[config.mk]
export PLATFORM = ihp-sg13g2
export DESIGN_NAME = sevenseg_mux_n
export DESIGN_NICKNAME = d
export VERILOG_FILES = /design/src/rtl/sevenseg_pkg.sv /design/src/rtl/sevenseg_mux_n_decoder.sv /design/src/rtl/sevenseg_mux_n.sv
export SDC_FILE = /design/constraint.sdc
export NUM_CORES = 1
export LEC_CHECK = 0
export BUFFER_PORTS_ARGS = -buffer_cell sg13g2_buf_2
export CORE_MARGIN = 25
export CORE_UTILIZATION = 45
export DETAILED_ROUTE_END_ITERATION = 10
export PLACE_DENSITY = 0.67
export SLEW_MARGIN = 20
export SYNTH_ARGS = -nofsm -noshare
export SYNTH_HDL_FRONTEND = slang
export SYNTH_HIERARCHICAL = 1
export SYNTH_SLANG_ARGS = --single-unit
[constraint.sdc]
create_clock -name clk -period 1.4 [get_ports clk]
set_input_delay 0.35 -clock clk [delete_from_list [all_inputs] [get_ports clk]]
set_output_delay 0.35 -clock clk [all_outputs]
set_load 0.1 [all_outputs]
[src/rtl/sevenseg_pkg.sv]
// Shared types and constants for the N-digit seven-segment multiplexer.
// Segment patterns are {g,f,e,d,c,b,a} in active-low form.
package sevenseg_pkg;

  typedef enum logic {
    SHOW  = 1'b0,
    BLANK = 1'b1
  } state_e;

  localparam logic [6:0] SEG_OFF_AL = 7'b1111111;

  // Index k holds the pattern for hex digit k.
  localparam logic [15:0][6:0] HEX_AL = {
    7'b0001110,  // F
    7'b0000110,  // E
    7'b0100001,  // d
    7'b1000110,  // C
    7'b0000011,  // b
    7'b0001000,  // A
    7'b0010000,  // 9
    7'b0000000,  // 8
    7'b1111000,  // 7
    7'b0000010,  // 6
    7'b0010010,  // 5
    7'b0011001,  // 4
    7'b0110000,  // 3
    7'b0100100,  // 2
    7'b1111001,  // 1
    7'b1000000   // 0
  };

endpackage

[src/rtl/sevenseg_mux_n_decoder.sv]
// Combinational hex nibble to active-low seven-segment pattern.
module sevenseg_decoder
  import sevenseg_pkg::*;
(
  input  logic [3:0] nibble,
  output logic [6:0] seg_al
);

  assign seg_al = HEX_AL[nibble];

endmodule

[src/rtl/sevenseg_mux_n.sv]
// N-digit time-multiplexed seven-segment driver with registered seg/sel.
// Optional anti-ghosting dead-time between digits: define SEVENSEG_DEADTIME_EN.
module sevenseg_mux_n
  import sevenseg_pkg::*;
#(
  parameter int unsigned NUM_DIGITS     = 2,
  parameter int unsigned DIGIT_CYCLES   = 60_000,
  parameter int unsigned DEAD_CYCLES    = 600,
  parameter bit          SEG_ACTIVE_LOW = 1'b1,
  parameter bit          SEL_ACTIVE_LOW = 1'b1
) (
  input  logic                    clk,
  input  logic                    reset,
  input  logic [4*NUM_DIGITS-1:0] digits,
  input  logic [NUM_DIGITS-1:0]   digit_en,
  output logic [6:0]              seg,
  output logic [NUM_DIGITS-1:0]   sel,
  output logic                    frame_tick
);

  localparam int unsigned MAX_CYC = (DIGIT_CYCLES > DEAD_CYCLES) ? DIGIT_CYCLES : DEAD_CYCLES;
  localparam int unsigned CW      = (MAX_CYC > 1) ? $clog2(MAX_CYC) : 1;
  localparam int unsigned IW      = (NUM_DIGITS > 1) ? $clog2(NUM_DIGITS) : 1;

  localparam logic [CW-1:0]         SHOW_LAST = CW'(DIGIT_CYCLES - 1);
  localparam logic [IW-1:0]         IDX_LAST  = IW'(NUM_DIGITS - 1);
  localparam logic [6:0]            SEG_OFF   = SEG_ACTIVE_LOW ? SEG_OFF_AL : ~SEG_OFF_AL;
  localparam logic [NUM_DIGITS-1:0] SEL_OFF   = SEL_ACTIVE_LOW ? {NUM_DIGITS{1'b1}} : {NUM_DIGITS{1'b0}};

  logic [CW-1:0]         cnt_q, cnt_d;
  logic [IW-1:0]         idx_q, idx_d;
  logic [IW-1:0]         idx_next;
  logic                  show;
  logic [3:0]            nib;
  logic                  en_cur;
  logic [NUM_DIGITS-1:0] onehot;
  logic [6:0]            dec_al;
  logic [6:0]            seg_q, seg_d;
  logic [NUM_DIGITS-1:0] sel_q, sel_d;
  logic                  frame_tick_q, frame_tick_d;

  assign idx_next = (idx_q == IDX_LAST) ? '0 : idx_q + 1'b1;

`ifdef SEVENSEG_DEADTIME_EN
  localparam logic [CW-1:0] DEAD_LAST = CW'(DEAD_CYCLES - 1);

  state_e state_q, state_d;

  always_comb begin
    state_d = state_q;
    cnt_d   = cnt_q + 1'b1;
    idx_d   = idx_q;
    unique case (state_q)
      SHOW: begin
        if (cnt_q == SHOW_LAST) begin
          state_d = BLANK;
          cnt_d   = '0;
        end
      end
      BLANK: begin
        if (cnt_q == DEAD_LAST) begin
          state_d = SHOW;
          cnt_d   = '0;
          idx_d   = idx_next;
        end
      end
      default: state_d = SHOW;
    endcase
  end

  assign show = (state_q == SHOW);

  always_ff @(posedge clk or negedge reset) begin
    if (!reset) state_q <= SHOW;
    else        state_q <= state_d;
  end
`else
  always_comb begin
    cnt_d = cnt_q + 1'b1;
    idx_d = idx_q;
    if (cnt_q == SHOW_LAST) begin
      cnt_d = '0;
      idx_d = idx_next;
    end
  end

  assign show = 1'b1;
`endif

  always_comb begin
    nib    = '0;
    en_cur = 1'b0;
    onehot = '0;
    for (int unsigned k = 0; k < NUM_DIGITS; k++) begin
      if (idx_q == IW'(k)) begin
        nib       = digits[4*k +: 4];
        en_cur    = digit_en[k];
        onehot[k] = 1'b1;
      end
    end
  end

  sevenseg_decoder u_dec (
    .nibble (nib),
    .seg_al (dec_al)
  );

  // Outputs are computed from the current slot position, so the registered
  // outputs show slot position p on the edge that leaves position p.
  always_comb begin
    seg_d        = SEG_OFF;
    sel_d        = SEL_OFF;
    frame_tick_d = show && (cnt_q == '0) && (idx_q == '0);
    if (show && en_cur) begin
      seg_d = SEG_ACTIVE_LOW ? dec_al : ~dec_al;
      sel_d = SEL_ACTIVE_LOW ? ~onehot : onehot;
    end
  end

  always_ff @(posedge clk or negedge reset) begin
    if (!reset) begin
      cnt_q        <= '0;
      idx_q        <= '0;
      seg_q        <= SEG_OFF;
      sel_q        <= SEL_OFF;
      frame_tick_q <= 1'b0;
    end else begin
      cnt_q        <= cnt_d;
      idx_q        <= idx_d;
      seg_q        <= seg_d;
      sel_q        <= sel_d;
      frame_tick_q <= frame_tick_d;
    end
  end

  assign seg        = seg_q;
  assign sel        = sel_q;
  assign frame_tick = frame_tick_q;

endmodule

==> results of run 1 <==
==> logic make-up (layout without fill, tap and decap cells) <==
family / Yosys count / after routing / synth area share, %
XOR/XNOR: 14 / 14 / 8.03
AND/OR/NAND/NOR: 67 / 67 / 23.7
AO/OA/AOI/OAI: 16 / 16 / 5.88
multiplexers: 5 / 5 / 4.38
buffers and inverters: 17 / 47 / 5.67
flip-flops: 27 / 27 / 52.3
==> cell usage after synthesis <==
| master | number | area (µm²) |
|---|---|---|
| sg13g2_dfrbpq_1 | 27 | 1320 |
| sg13g2_and4_1 | 1 | 14.5 |
| sg13g2_a22oi_1 | 2 | 21.7 |
| sg13g2_nor2b_1 | 4 | 36.3 |
| sg13g2_or3_1 | 1 | 12.7 |
| sg13g2_nand2b_1 | 4 | 36.3 |
| sg13g2_nor4_1 | 6 | 65.3 |
| sg13g2_a21oi_1 | 6 | 54.4 |
| sg13g2_buf_1 | 1 | 7.26 |
| sg13g2_buf_8 | 2 | 47.2 |
| sg13g2_or2_2 | 1 | 10.9 |
| sg13g2_o21ai_1 | 8 | 72.6 |
| sg13g2_buf_2 | 1 | 9.07 |
| sg13g2_nand4_1 | 2 | 21.8 |
| sg13g2_nor3_2 | 1 | 16.3 |
| sg13g2_buf_4 | 1 | 14.5 |
| sg13g2_mux2_1 | 4 | 72.6 |
| sg13g2_nand2_1 | 12 | 87.1 |
| sg13g2_xor2_1 | 6 | 87.1 |
| sg13g2_or2_1 | 1 | 9.07 |
| sg13g2_inv_1 | 12 | 65.3 |
| sg13g2_and2_1 | 3 | 27.2 |
| sg13g2_nor3_1 | 2 | 18.1 |
| sg13g2_nand3_1 | 8 | 72.6 |
| sg13g2_or3_2 | 2 | 29.0 |
| sg13g2_nor2b_2 | 1 | 12.7 |
| sg13g2_xnor2_1 | 8 | 116 |
| sg13g2_mux4_1 | 1 | 38.1 |
| sg13g2_nor2_1 | 18 | 131 |
==> worst max-delay path: cells and delay by family, from the launching register on <==
kind	cells	cell delay [ns]
AND/OR/NAND/NOR	2	0.16
AO/OA/AOI/OAI	2	0.19
multiplexers	1	0.29
buffers and inverters	1	0.12
flip-flops	1	0.31
==> metal layers <==
layer	vias to the layer above	GRT usage (%)
Metal5	-	0
Metal4	0	0.148
Metal3	22	5.04
Metal2	472	9.96
Metal1	569	-
==> report_power, final <==
| group | switching [mW] | internal, mW | total (mW) |
|---|---|---|---|
| clock | 0.148 | 0.134 | 0.282 |
| combinational | 0.102 | 0.0399 | 0.141 |
| sequential | 0.00253 | 1.04 | 1.05 |
==> layout make-up <==
type	instances	area, µm²
Clock buffer	5	72.6
Clock inverter	1	5.44
Fill cell	298	2560
Inverter	12	65.3
Multi-Input combinational cell	102	1060
Sequential cell	27	1320
Timing Repair Buffer	29	250
==> stage by stage <==
step / power (mW) / cell area [µm²] / hold slack (ns)
6_report: 1.47 / 2780 / 0.310
5_1_grt: 1.51 / 2780 / 0.306
3_3_place_gp: 1.20 / 2700 / 0.303
4_1_cts: 1.48 / 2780 / 0.313
3_5_place_dp: 1.20 / 2700 / 0.304
2_1_floorplan: 1.16 / 2530 / 0.276
==> how the worst max path moves through the flow <==
| stage | depth (start not counted) | end |
|---|---|---|
| 2_1_floorplan | 5 | seg[3] |
| 3_3_place_gp | 7 | seg[2] |
| 3_5_place_dp | 7 | seg[2] |
| 4_1_cts | 5 | seg[1] |
| 5_1_grt | 4 | idx_q |
| 6_report | 6 | seg[2] |
==> registers in the layout, indices dropped and copies added, names as in the netlist <==
register    count
cnt_q          16
idx_q           1
seg             7
frame_tick      1
sel             2
==> impl_metrics.env, run 1 <==
export IMPL_hp_class="register to register"
export IMPL_drt_total_wl_um=3960
export IMPL_reg2reg_depth=6
export IMPL_inst_count_dp=170
export IMPL_setup_ws_ns=0.221
export IMPL_slew_headroom_pct=88.9
export IMPL_initial_core_util_pct=47.3
export IMPL_fin_nets=189
export IMPL_die_area_um2=15600
export IMPL_final_period_utilization_pct=84.2
export IMPL_worst_ir_drop_vdd_v=0.00279
export IMPL_cts_root_buffer_cell="sg13g2_buf_4"
export IMPL_regToRegStartpoint="idx_q"
export IMPL_timing_critical_path_from="idx_q"
export IMPL_fanout_violations=0
export IMPL_route_detailed_vias_per_inst=6.04
export IMPL_reg2reg_setup_slack_ns=0.22
export IMPL_run_status="finished clean"
export IMPL_port_buffers=21
export IMPL_final_util_pct=52.0
export IMPL_fmaxAchievable_mhz=848
export IMPL_core_area_um2=5340
export IMPL_synth_seq_area_share_pct=52.3
export IMPL_synth_avg_cell_area_um2=17.3
export IMPL_final_hold_violation_count=0
export IMPL_critPathCaptureType="register"
export IMPL_clock_tree_from_tritoncts="built"
export IMPL_timing_clock_skew_ns=0.00423
export IMPL_setup_worst_path_start_class="register"
export IMPL_mostFrequentLayoutCells="27 x sg13g2_dfrbpq_1, 22 x sg13g2_buf_2, 18 x sg13g2_nor2_1"
export IMPL_hold_path_depth=1
export IMPL_finish_cell_count_without_fillers=176
export IMPL_clock_tree_htree_level_count=2
export IMPL_cts_post_setup_buffers_inserted=0
export IMPL_drt_metal2_wl_um=2310
export IMPL_grt_first_pass_wirelength_um=6330
export IMPL_path_class="register to register"
export IMPL_route_vias_total=1063
export IMPL_std_cell_rows=19
export IMPL_clock_sink_count=27
export IMPL_first_global_vias=1037
export IMPL_grt_overflow_total=0
export IMPL_drt_iter0_drc=79
export IMPL_cpMaxStageDelayCell="sg13g2_dfrbpq_1"
export IMPL_tritoncts_num_buffers=5
export IMPL_clock_insertion_delay_at_the_later_pin_of_the_skew_report_ns=0.19
export IMPL_top_signal_layer_used="Metal4"
export IMPL_timing_final_max_slew_violations=0
export IMPL_worst_case_setup_slack_after_placement_ns=0.204
export IMPL_routabilityCongestion=0.498
export IMPL_timing_critical_path_cells="mux2_1, buf_1, nor2_1, a21oi_1, o21ai_1, nor2_1"
export IMPL_dr_wl_metal3_um=1520
export IMPL_clk_pin_slew_ns=0.05
export IMPL_mostFrequentLayoutCell="sg13g2_dfrbpq_1"
export IMPL_rsz0062_at_grt="false"
export IMPL_worst_path_max_fanout=8
export IMPL_cts_hold_repair_buffers=0
export IMPL_yosys_warnings=4
export IMPL_track_usage_pct=3.64
export IMPL_chipHeight_um=125
export IMPL_cp_common_cell="sg13g2_nor2_1"
export IMPL_drt_antenna_violating_nets=0
export IMPL_layout_drive_gt1_share_pct=18.2
export IMPL_detailed_routing_iterations_pass_1=4
export IMPL_static_leakage_power_nw=173
export IMPL_cell_area_synth_um2=2530
export IMPL_dp_hpwl_um=3180
export IMPL_post_synthesis_sequential_element_count=27
export IMPL_critical_path_reg2reg_endpoint="seg[2]"
export IMPL_worstMarginPinSlew_ns=0.279
export IMPL_p_per_area_nw_per_um2=529
export IMPL_route_metal4_wl_um=124
export IMPL_number_of_different_library_cells_in_the_post_synthesis_netlist=29
export IMPL_tapCellCount=0
export IMPL_worst_ep_arrival_time_ns=1.25
export IMPL_hold_end="cnt_q[12]"
export IMPL_grt_start_max_net_pins=9
export IMPL_maxCapViolations=0
export IMPL_max_stage_delay_ns=0.31
export IMPL_min_delay_start="cnt_q[12]"
export IMPL_post_cts_resized=0
export IMPL_final_min_clock_period_ns=1.18
export IMPL_io_pins=22
export IMPL_areaGrowthSynthToFinish_pct=9.90
export IMPL_setup_viol_count_final=0
export IMPL_postSynthCellCount=146
export IMPL_cts_buffer_depth=2
export IMPL_drc_errors=0
export IMPL_number_of_antenna_violations_at_the_first_check_in_global_routing=0
export IMPL_mappedNetlistNets=158
export IMPL_critical_path_required_ns=1.47
export IMPL_antenna_cells_inserted=0
export IMPL_final_setup_tns_ns=0
export IMPL_chipWidth_um=125
export IMPL_drt_wirelength_per_cell_um=22.5
Power figures use the tool's default switching activity.
==> run 2: changes to the inputs <==
- ABC_AREA: default -> 1
- clock period: 1.4 -> 1.25 ns (I/O delays scaled with it)
==> impl_metrics.env, run 2 <==
export IMPL_run_status="complete, but fails checks"
export IMPL_failed_checks="negative setup slack"
export IMPL_worst_path_max_fanout=3
export IMPL_fin_area_um2=2960
export IMPL_postSynthCellCount=157
export IMPL_path_class="register to register"
export IMPL_post_synthesis_sequential_element_count=27
export IMPL_fanout_violations=0
export IMPL_drt_total_wl_um=4330
export IMPL_cts_buffer_depth=2
export IMPL_p_per_area_nw_per_um2=565
export IMPL_tritoncts_num_buffers=5
export IMPL_setup_viol_count_final=3
export IMPL_grt_overflow_total=0
export IMPL_detailed_routing_iterations_pass_1=4
export IMPL_areaGrowthSynthToFinish_pct=18.5
export IMPL_static_leakage_power_nw=158
export IMPL_final_setup_tns_ns=-0.168
export IMPL_setup_worst_path_start_class="register"
export IMPL_critPathCaptureType="register"
export IMPL_count_leader_synth="sg13g2_dfrbpq_1"
export IMPL_cpMaxStageDelayCell="sg13g2_dfrbpq_2"
export IMPL_io_pins=22
export IMPL_mostFrequentLayoutCells="25 x sg13g2_inv_1, 25 x sg13g2_dfrbpq_1, 23 x sg13g2_buf_2"
export IMPL_critical_path_required_ns=1.32
export IMPL_slew_headroom_pct=89.7
export IMPL_synth_top_cells_by_area="sg13g2_dfrbpq_1 53%, sg13g2_nor2_1 6.1%, sg13g2_inv_1 5.5%, sg13g2_nand2_1 4.1%, sg13g2_nand3_1 4.0%"
export IMPL_synth_avg_cell_area_um2=15.9
export IMPL_hp_class="input pin to register"
export IMPL_yosys_warnings=4
export IMPL_final_hold_violation_count=0
export IMPL_dp_hpwl_um=3340
export IMPL_grt_first_pass_wirelength_um=6850
export IMPL_inst_count_dp=191
export IMPL_synth_seq_area_share_pct=53.0
export IMPL_dominantRegCellSynth="sg13g2_dfrbpq_1"
export IMPL_final_min_clock_period_ns=1.32
export IMPL_drt_antenna_violating_nets=0
export IMPL_cell_area_synth_um2=2500
export IMPL_antenna_cells_inserted=0
export IMPL_die_area_um2=15500
export IMPL_chipWidth_um=124
export IMPL_setup_ws_ns=-0.0720
export IMPL_place_area_um2=2790
export IMPL_rsz0062_at_grt="true"
export IMPL_worst_ir_drop_vdd_v=0.00389
export IMPL_timing_final_max_slew_violations=0
export IMPL_layout_drive_gt1_share_pct=26.2
export IMPL_final_period_utilization_pct=106
export IMPL_worst_ep_arrival_time_ns=1.40
export IMPL_number_of_antenna_violations_at_the_first_check_in_global_routing=0
export IMPL_track_usage_pct=3.92
export IMPL_drt_wirelength_per_cell_um=21.0
export IMPL_clock_tree_from_tritoncts="built"
export IMPL_core_area_um2=5310
export IMPL_clk_pin_slew_ns=0.05
export IMPL_timing_critical_path_cells="nand2_2, nor3_2, nand3_1, nor3_2, nand3_1, nor3_2, nand3_1, nand2_1, nand2_1, nor2b_1"
export IMPL_synth_top_cell_area_share_pct=53.0
export IMPL_drt_iter0_drc=72
export IMPL_worstMarginPinSlew_ns=0.259
export IMPL_tapCellCount=0
export IMPL_clock_insertion_delay_at_the_later_pin_of_the_skew_report_ns=0.19
export IMPL_grt_start_max_net_pins=9
export IMPL_finish_cell_count_without_fillers=206
export IMPL_routabilityCongestion=0.524
export IMPL_drc_errors=0
export IMPL_clock_sink_count=27
export IMPL_mappedNetlistNets=169
export IMPL_std_cell_rows=19
export IMPL_route_vias_total=1163
export IMPL_cts_root_buffer_cell="sg13g2_buf_4"
export IMPL_timing_clock_skew_ns=0.00196
export IMPL_fin_nets=217
export IMPL_fmaxAchievable_mhz=756
export IMPL_max_stage_delay_ns=0.20
export IMPL_initial_core_util_pct=47.0
export IMPL_synth_top_area_cell="sg13g2_dfrbpq_1"
export IMPL_largest_reg_flops=16
export IMPL_maxCapViolations=0
export IMPL_post_synth_most_frequent_cells="27 x sg13g2_dfrbpq_1, 25 x sg13g2_inv_1, 21 x sg13g2_nor2_1, 14 x sg13g2_nand2_1, 11 x sg13g2_nand3_1"
export IMPL_port_buffers=21
export IMPL_chipHeight_um=124
export IMPL_top_register_by_number_of_flip_flops="cnt_q"
export IMPL_post_layout_total_power_mw=1.67
export IMPL_first_global_vias=1132
export IMPL_cts_hold_repair_buffers=0
export IMPL_clock_tree_htree_level_count=2
export IMPL_number_of_different_library_cells_in_the_post_synthesis_netlist=24
export IMPL_route_detailed_vias_per_inst=5.65
-- run 2: cell count changes after synthesis, sizes merged, moves of 3 or more --
cell	previous run	this run
inv	12	29
nand2	12	23
nor3	3	13
o21ai	8	2
xnor2	8	3
buf	5	1
nor2	18	22
and2	3	0
nand2b	4	1
nand3	8	11
or3	3	0
-- run 2: area by class of cell --
type                            instances  area (µm²)
Timing Repair Buffer                   42         347
Multi-Input combinational cell        100        1010
Fill cell                             311        2350
Clock buffer                            7        87.1
Clock inverter                          1        5.44
Sequential cell                        27        1330
Inverter                               29         185
-- run 2: path summary, 6_finish.rpt --
| check | from | endpoint | slack [ns] | cells after the start |
|---|---|---|---|---|
| hold reg to reg | cnt_q[4] | cnt_q[4] | 0.32 | 1 |
| hold / removal | digit_en[1] | sel[1] | 0.27 | 3 |
| setup / recovery | cnt_q[0] | cnt_q[15] | -0.07 | 10 |
| min in group asynchronous | reset | cnt_q[15] | 0.35 | 1 |
| setup reg to reg | cnt_q[0] | cnt_q[15] | -0.07 | 10 |
| max in group asynchronous | reset | frame_tick | 0.62 | 2 |
-- run 2: power by group --
group,internal (mW),switching (mW)
clock,0.168,0.173
combinational,0.0407,0.117
sequential,1.17,0.00223
total,1.38,0.293
-- run 2: metal layers --
metal	global-route usage [%]	up-vias	wire [µm]
Metal2	11.1	494	2520
Metal1	-	624	-
Metal3	5.26	43	1560
Metal4	0	2	247
Metal5	0	-	3
-- run 2: stage by stage --
step	setup WS (ns)	utilization (%)	hold slack (ns)
3_5_place_dp	-0.00534	52.6	0.261
3_3_place_gp	0.0408	52.6	0.261
4_1_cts	0.00270	55.3	0.267
2_1_floorplan	-0.0595	-	0.250
5_1_grt	-0.216	55.7	0.260
6_report	-0.0720	55.7	0.272
-- run 2: cells by family (layout without fill, tap and decap cells) --
| group | count (synthesis) | after routing | synth area share (%) |
|---|---|---|---|
| xor gates and xnor gates | 7 | 7 | 4.07 |
| muxes | 4 | 4 | 2.91 |
| DFF | 27 | 27 | 53.0 |
| and+or+nand+nor | 80 | 80 | 29.0 |
| buffers and inverters | 30 | 79 | 7.63 |
| AOI/OAI and AO/OA | 9 | 9 | 3.41 |
-- run 2: what timing repair did --
| action | 4_1_cts | 5_1_grt |
|---|---|---|
| cloned | 0 | 0 |
| setup buffers | 6 | 1 |
| resized for setup | 2 | 4 |
| endpoints found under the setup margin | 3 | 5 |
| pin swaps | 2 | 2 |
-- run 2: worst max-delay path, delay by kind of cell (launching register included) --
kind,cells,cell delay (ns)
simple gates,10,0.99
flops,1,0.20
==> run 3: changes to the inputs <==
- SKIP_CTS_REPAIR_TIMING: default -> 1
- SYNTH_HIERARCHICAL: 1 -> default
==> impl_metrics.env, run 3 <==
export IMPL_drc_errors=0
export IMPL_worst_path_max_fanout=4
export IMPL_grt_overflow_total=0
export IMPL_port_buffers=21
export IMPL_synth_simple_area_share_pct=28.7
export IMPL_initial_core_util_pct=46.4
export IMPL_synth_top_cells_by_area="sg13g2_dfrbpq_1 54%, sg13g2_inv_1 7.4%, sg13g2_nor2_1 6.6%, sg13g2_nand2_1 5.1%, sg13g2_nor3_1 4.5%"
export IMPL_top_signal_layer_used="Metal4"
export IMPL_final_min_clock_period_ns=1.27
export IMPL_synth_mux_area_share_pct=0
export IMPL_detailed_routing_iterations_pass_1=4
export IMPL_regToRegStartpoint="cnt_q[0]"
export IMPL_largest_reg_flops=16
export IMPL_cts_root_buffer_cell="sg13g2_buf_4"
export IMPL_mostFrequentLayoutCell="sg13g2_inv_1"
export IMPL_slew_headroom_pct=90.9
export IMPL_rsz0062_at_grt="true"
export IMPL_dominantRegCellSynth="sg13g2_dfrbpq_1"
export IMPL_number_of_different_library_cells_in_the_post_synthesis_netlist=19
export IMPL_postSynthCellCount=163
export IMPL_worst_ep_arrival_time_ns=1.35
export IMPL_hold_end="sel[1]"
export IMPL_synth_top_area_cell="sg13g2_dfrbpq_1"
export IMPL_worstMarginPinSlew_ns=0.229
export IMPL_final_hold_violation_count=0
export IMPL_clock_insertion_delay_at_the_later_pin_of_the_skew_report_ns=0.19
export IMPL_setup_worst_path_start_class="register"
export IMPL_routabilityCongestion=0.490
export IMPL_clk_pin_slew_ns=0.05
export IMPL_xor_and_xnor_area_share_after_synthesis_pct=3.58
export IMPL_finish_cell_count_without_fillers=214
export IMPL_layout_drive_gt1_share_pct=22.0
export IMPL_drt_total_wl_um=4360
export IMPL_number_of_antenna_violations_at_the_first_check_in_global_routing=0
export IMPL_tapCellCount=0
export IMPL_p_per_area_nw_per_um2=567
export IMPL_post_layout_total_power_mw=1.67
export IMPL_tritoncts_num_buffers=5
export IMPL_track_usage_pct=3.94
export IMPL_place_area_um2=2710
export IMPL_critical_path_required_ns=1.33
export IMPL_drt_antenna_violating_nets=0
export IMPL_synth_avg_cell_area_um2=14.9
export IMPL_antenna_cells_inserted=0
export IMPL_yosys_warnings=1
export IMPL_count_leader_synth="sg13g2_inv_1"
export IMPL_fin_nets=225
export IMPL_reg2reg_depth=9
export IMPL_maxCapViolations=0
export IMPL_top_register_by_number_of_flip_flops="cnt_q"
export IMPL_synth_compound_area_share_pct=5.60
export IMPL_critical_path_reg2reg_endpoint="cnt_q[14]"
export IMPL_inst_count_dp=196
export IMPL_timing_clock_skew_ns=0.00299
export IMPL_failed_checks="negative setup slack"
export IMPL_run_status="complete, but fails checks"
export IMPL_clock_tree_htree_level_count=2
export IMPL_fmaxAchievable_mhz=785
export IMPL_cell_area_synth_um2=2430
export IMPL_static_leakage_power_nw=158
export IMPL_multi_input_area_um2=967
export IMPL_areaGrowthSynthToFinish_pct=20.9
export IMPL_drt_iter0_drc=43
export IMPL_chipHeight_um=124
export IMPL_core_area_um2=5240
export IMPL_dr_wl_metal3_um=1900
export IMPL_first_global_vias=1136
export IMPL_die_area_um2=15300
export IMPL_drt_wirelength_per_cell_um=20.4
export IMPL_std_cell_rows=19
export IMPL_synth_seq_area_share_pct=54.4
export IMPL_io_pins=22
export IMPL_main_combinational_cell_family_by_area_after_synthesis="simple AND/OR/NAND/NOR gates"
export IMPL_mostFrequentLayoutCells="32 x sg13g2_inv_1, 25 x sg13g2_dfrbpq_1, 24 x sg13g2_buf_2"
export IMPL_clock_sink_count=27
export IMPL_setup_ws_ns=-0.0243
export IMPL_drt_metal2_wl_um=2300
export IMPL_route_detailed_vias_per_inst=5.50
export IMPL_timing_final_max_slew_violations=0
export IMPL_mappedNetlistNets=175
export IMPL_route_metal4_wl_um=169
export IMPL_final_period_utilization_pct=102
export IMPL_fin_area_um2=2940
export IMPL_setup_viol_count_final=2
export IMPL_fanout_violations=0
export IMPL_cts_buffer_depth=2
export IMPL_worst_ir_drop_vdd_v=0.00554
export IMPL_post_synthesis_sequential_element_count=27
export IMPL_hold_path_depth=3
export IMPL_fillerInstances=289
export IMPL_route_vias_total=1176
export IMPL_fin_worst_hold_slack_ns=0.273
export IMPL_reg2reg_setup_slack_ns=-0.02
export IMPL_path_class="register to register"
export IMPL_grt_start_max_net_pins=9
export IMPL_chipWidth_um=124
export IMPL_hp_class="input pin to register"
export IMPL_post_synth_most_frequent_cells="33 x sg13g2_inv_1, 27 x sg13g2_dfrbpq_1, 22 x sg13g2_nor2_1, 17 x sg13g2_nand2_1, 12 x sg13g2_nor3_1"
export IMPL_synth_top_cell_area_share_pct=54.4
export IMPL_grt_first_pass_wirelength_um=6830
export IMPL_min_delay_start="digit_en[1]"
export IMPL_critPathCaptureType="register"
export IMPL_dp_hpwl_um=3270
export IMPL_final_seq_area_um2=1330
export IMPL_clock_tree_from_tritoncts="built"
## run 3: cell types whose count changed in the layout (fill, tap and decap cells not counted), moves of 3 or more
cell             previous run  this run
sg13g2_nand2_2             10         1
sg13g2_inv_1               25        32
sg13g2_nand2b_1             1         8
sg13g2_nand3_1             11         6
sg13g2_mux2_1               4         0
sg13g2_nand2_1             13        17
sg13g2_o21ai_1              2         6
sg13g2_a21oi_1              5         8
## run 3: layer usage
layer | GRT usage, % | up-vias
Metal2 | 10.2 | 508
Metal3 | 6.04 | 35
Metal1 | - | 633
Metal5 | 0 | -
Metal4 | 0 | 0
## run 3: worst max-delay path, cell delays in order (launching register included)
cell and delay [ns]:
sg13g2_dfrbpq_2 0.20, sg13g2_nand2_2 0.06, sg13g2_nor3_2 0.13, sg13g2_nand4_1 0.19, sg13g2_nor3_2 0.15, sg13g2_nand4_1 0.12, sg13g2_buf_4 0.12, sg13g2_nor3_2 0.07
sg13g2_nor2_1 0.06, sg13g2_nor2_2 0.05
## run 3: report_power, final
group,internal [mW],switching [mW]
Sequential,1.17,0.00239
Combinational,0.0360,0.111
Clock,0.168,0.180
Total,1.37,0.293
## run 3: metrics by stage
step / setup TNS (ns) / util (%) / setup WS [ns]
2_1_floorplan: -0.0548 / - / -0.0215
4_1_cts: -0.195 / 53.5 / -0.0661
5_1_grt: -0.555 / 56.1 / -0.132
6_report: -0.0315 / 56.1 / -0.0243
3_5_place_dp: -0.0847 / 51.8 / -0.0361
3_3_place_gp: 0 / 51.8 / 0.0351
## run 3: how the worst max path moves through the flow
stage	slack (ns)	start	cells after the start	to
after floorplan	-0.02	cnt_q[0]	8	cnt_q[14]
after global placement	0.04	cnt_q[0]	8	cnt_q[14]
after detailed placement	-0.04	cnt_q[0]	8	cnt_q[14]
after CTS	-0.07	cnt_q[0]	8	cnt_q[14]
after global routing	-0.13	cnt_q[0]	9	cnt_q[14]
final	-0.02	cnt_q[0]	9	cnt_q[14]
## run 3: logic make-up after synthesis
group	after synthesis
xor+xnor	6
compound gates	15
simple gates	81
buf+inv	34
flops	27
## run 3: layout make-up
type	instances	share of cell area (%)
inverter	33	6.23
clock buffer	7	2.96
timing repair buffer	44	12.6
clock inverter	1	0.185
multi-input combinational	102	32.9
sequential	27	45.1
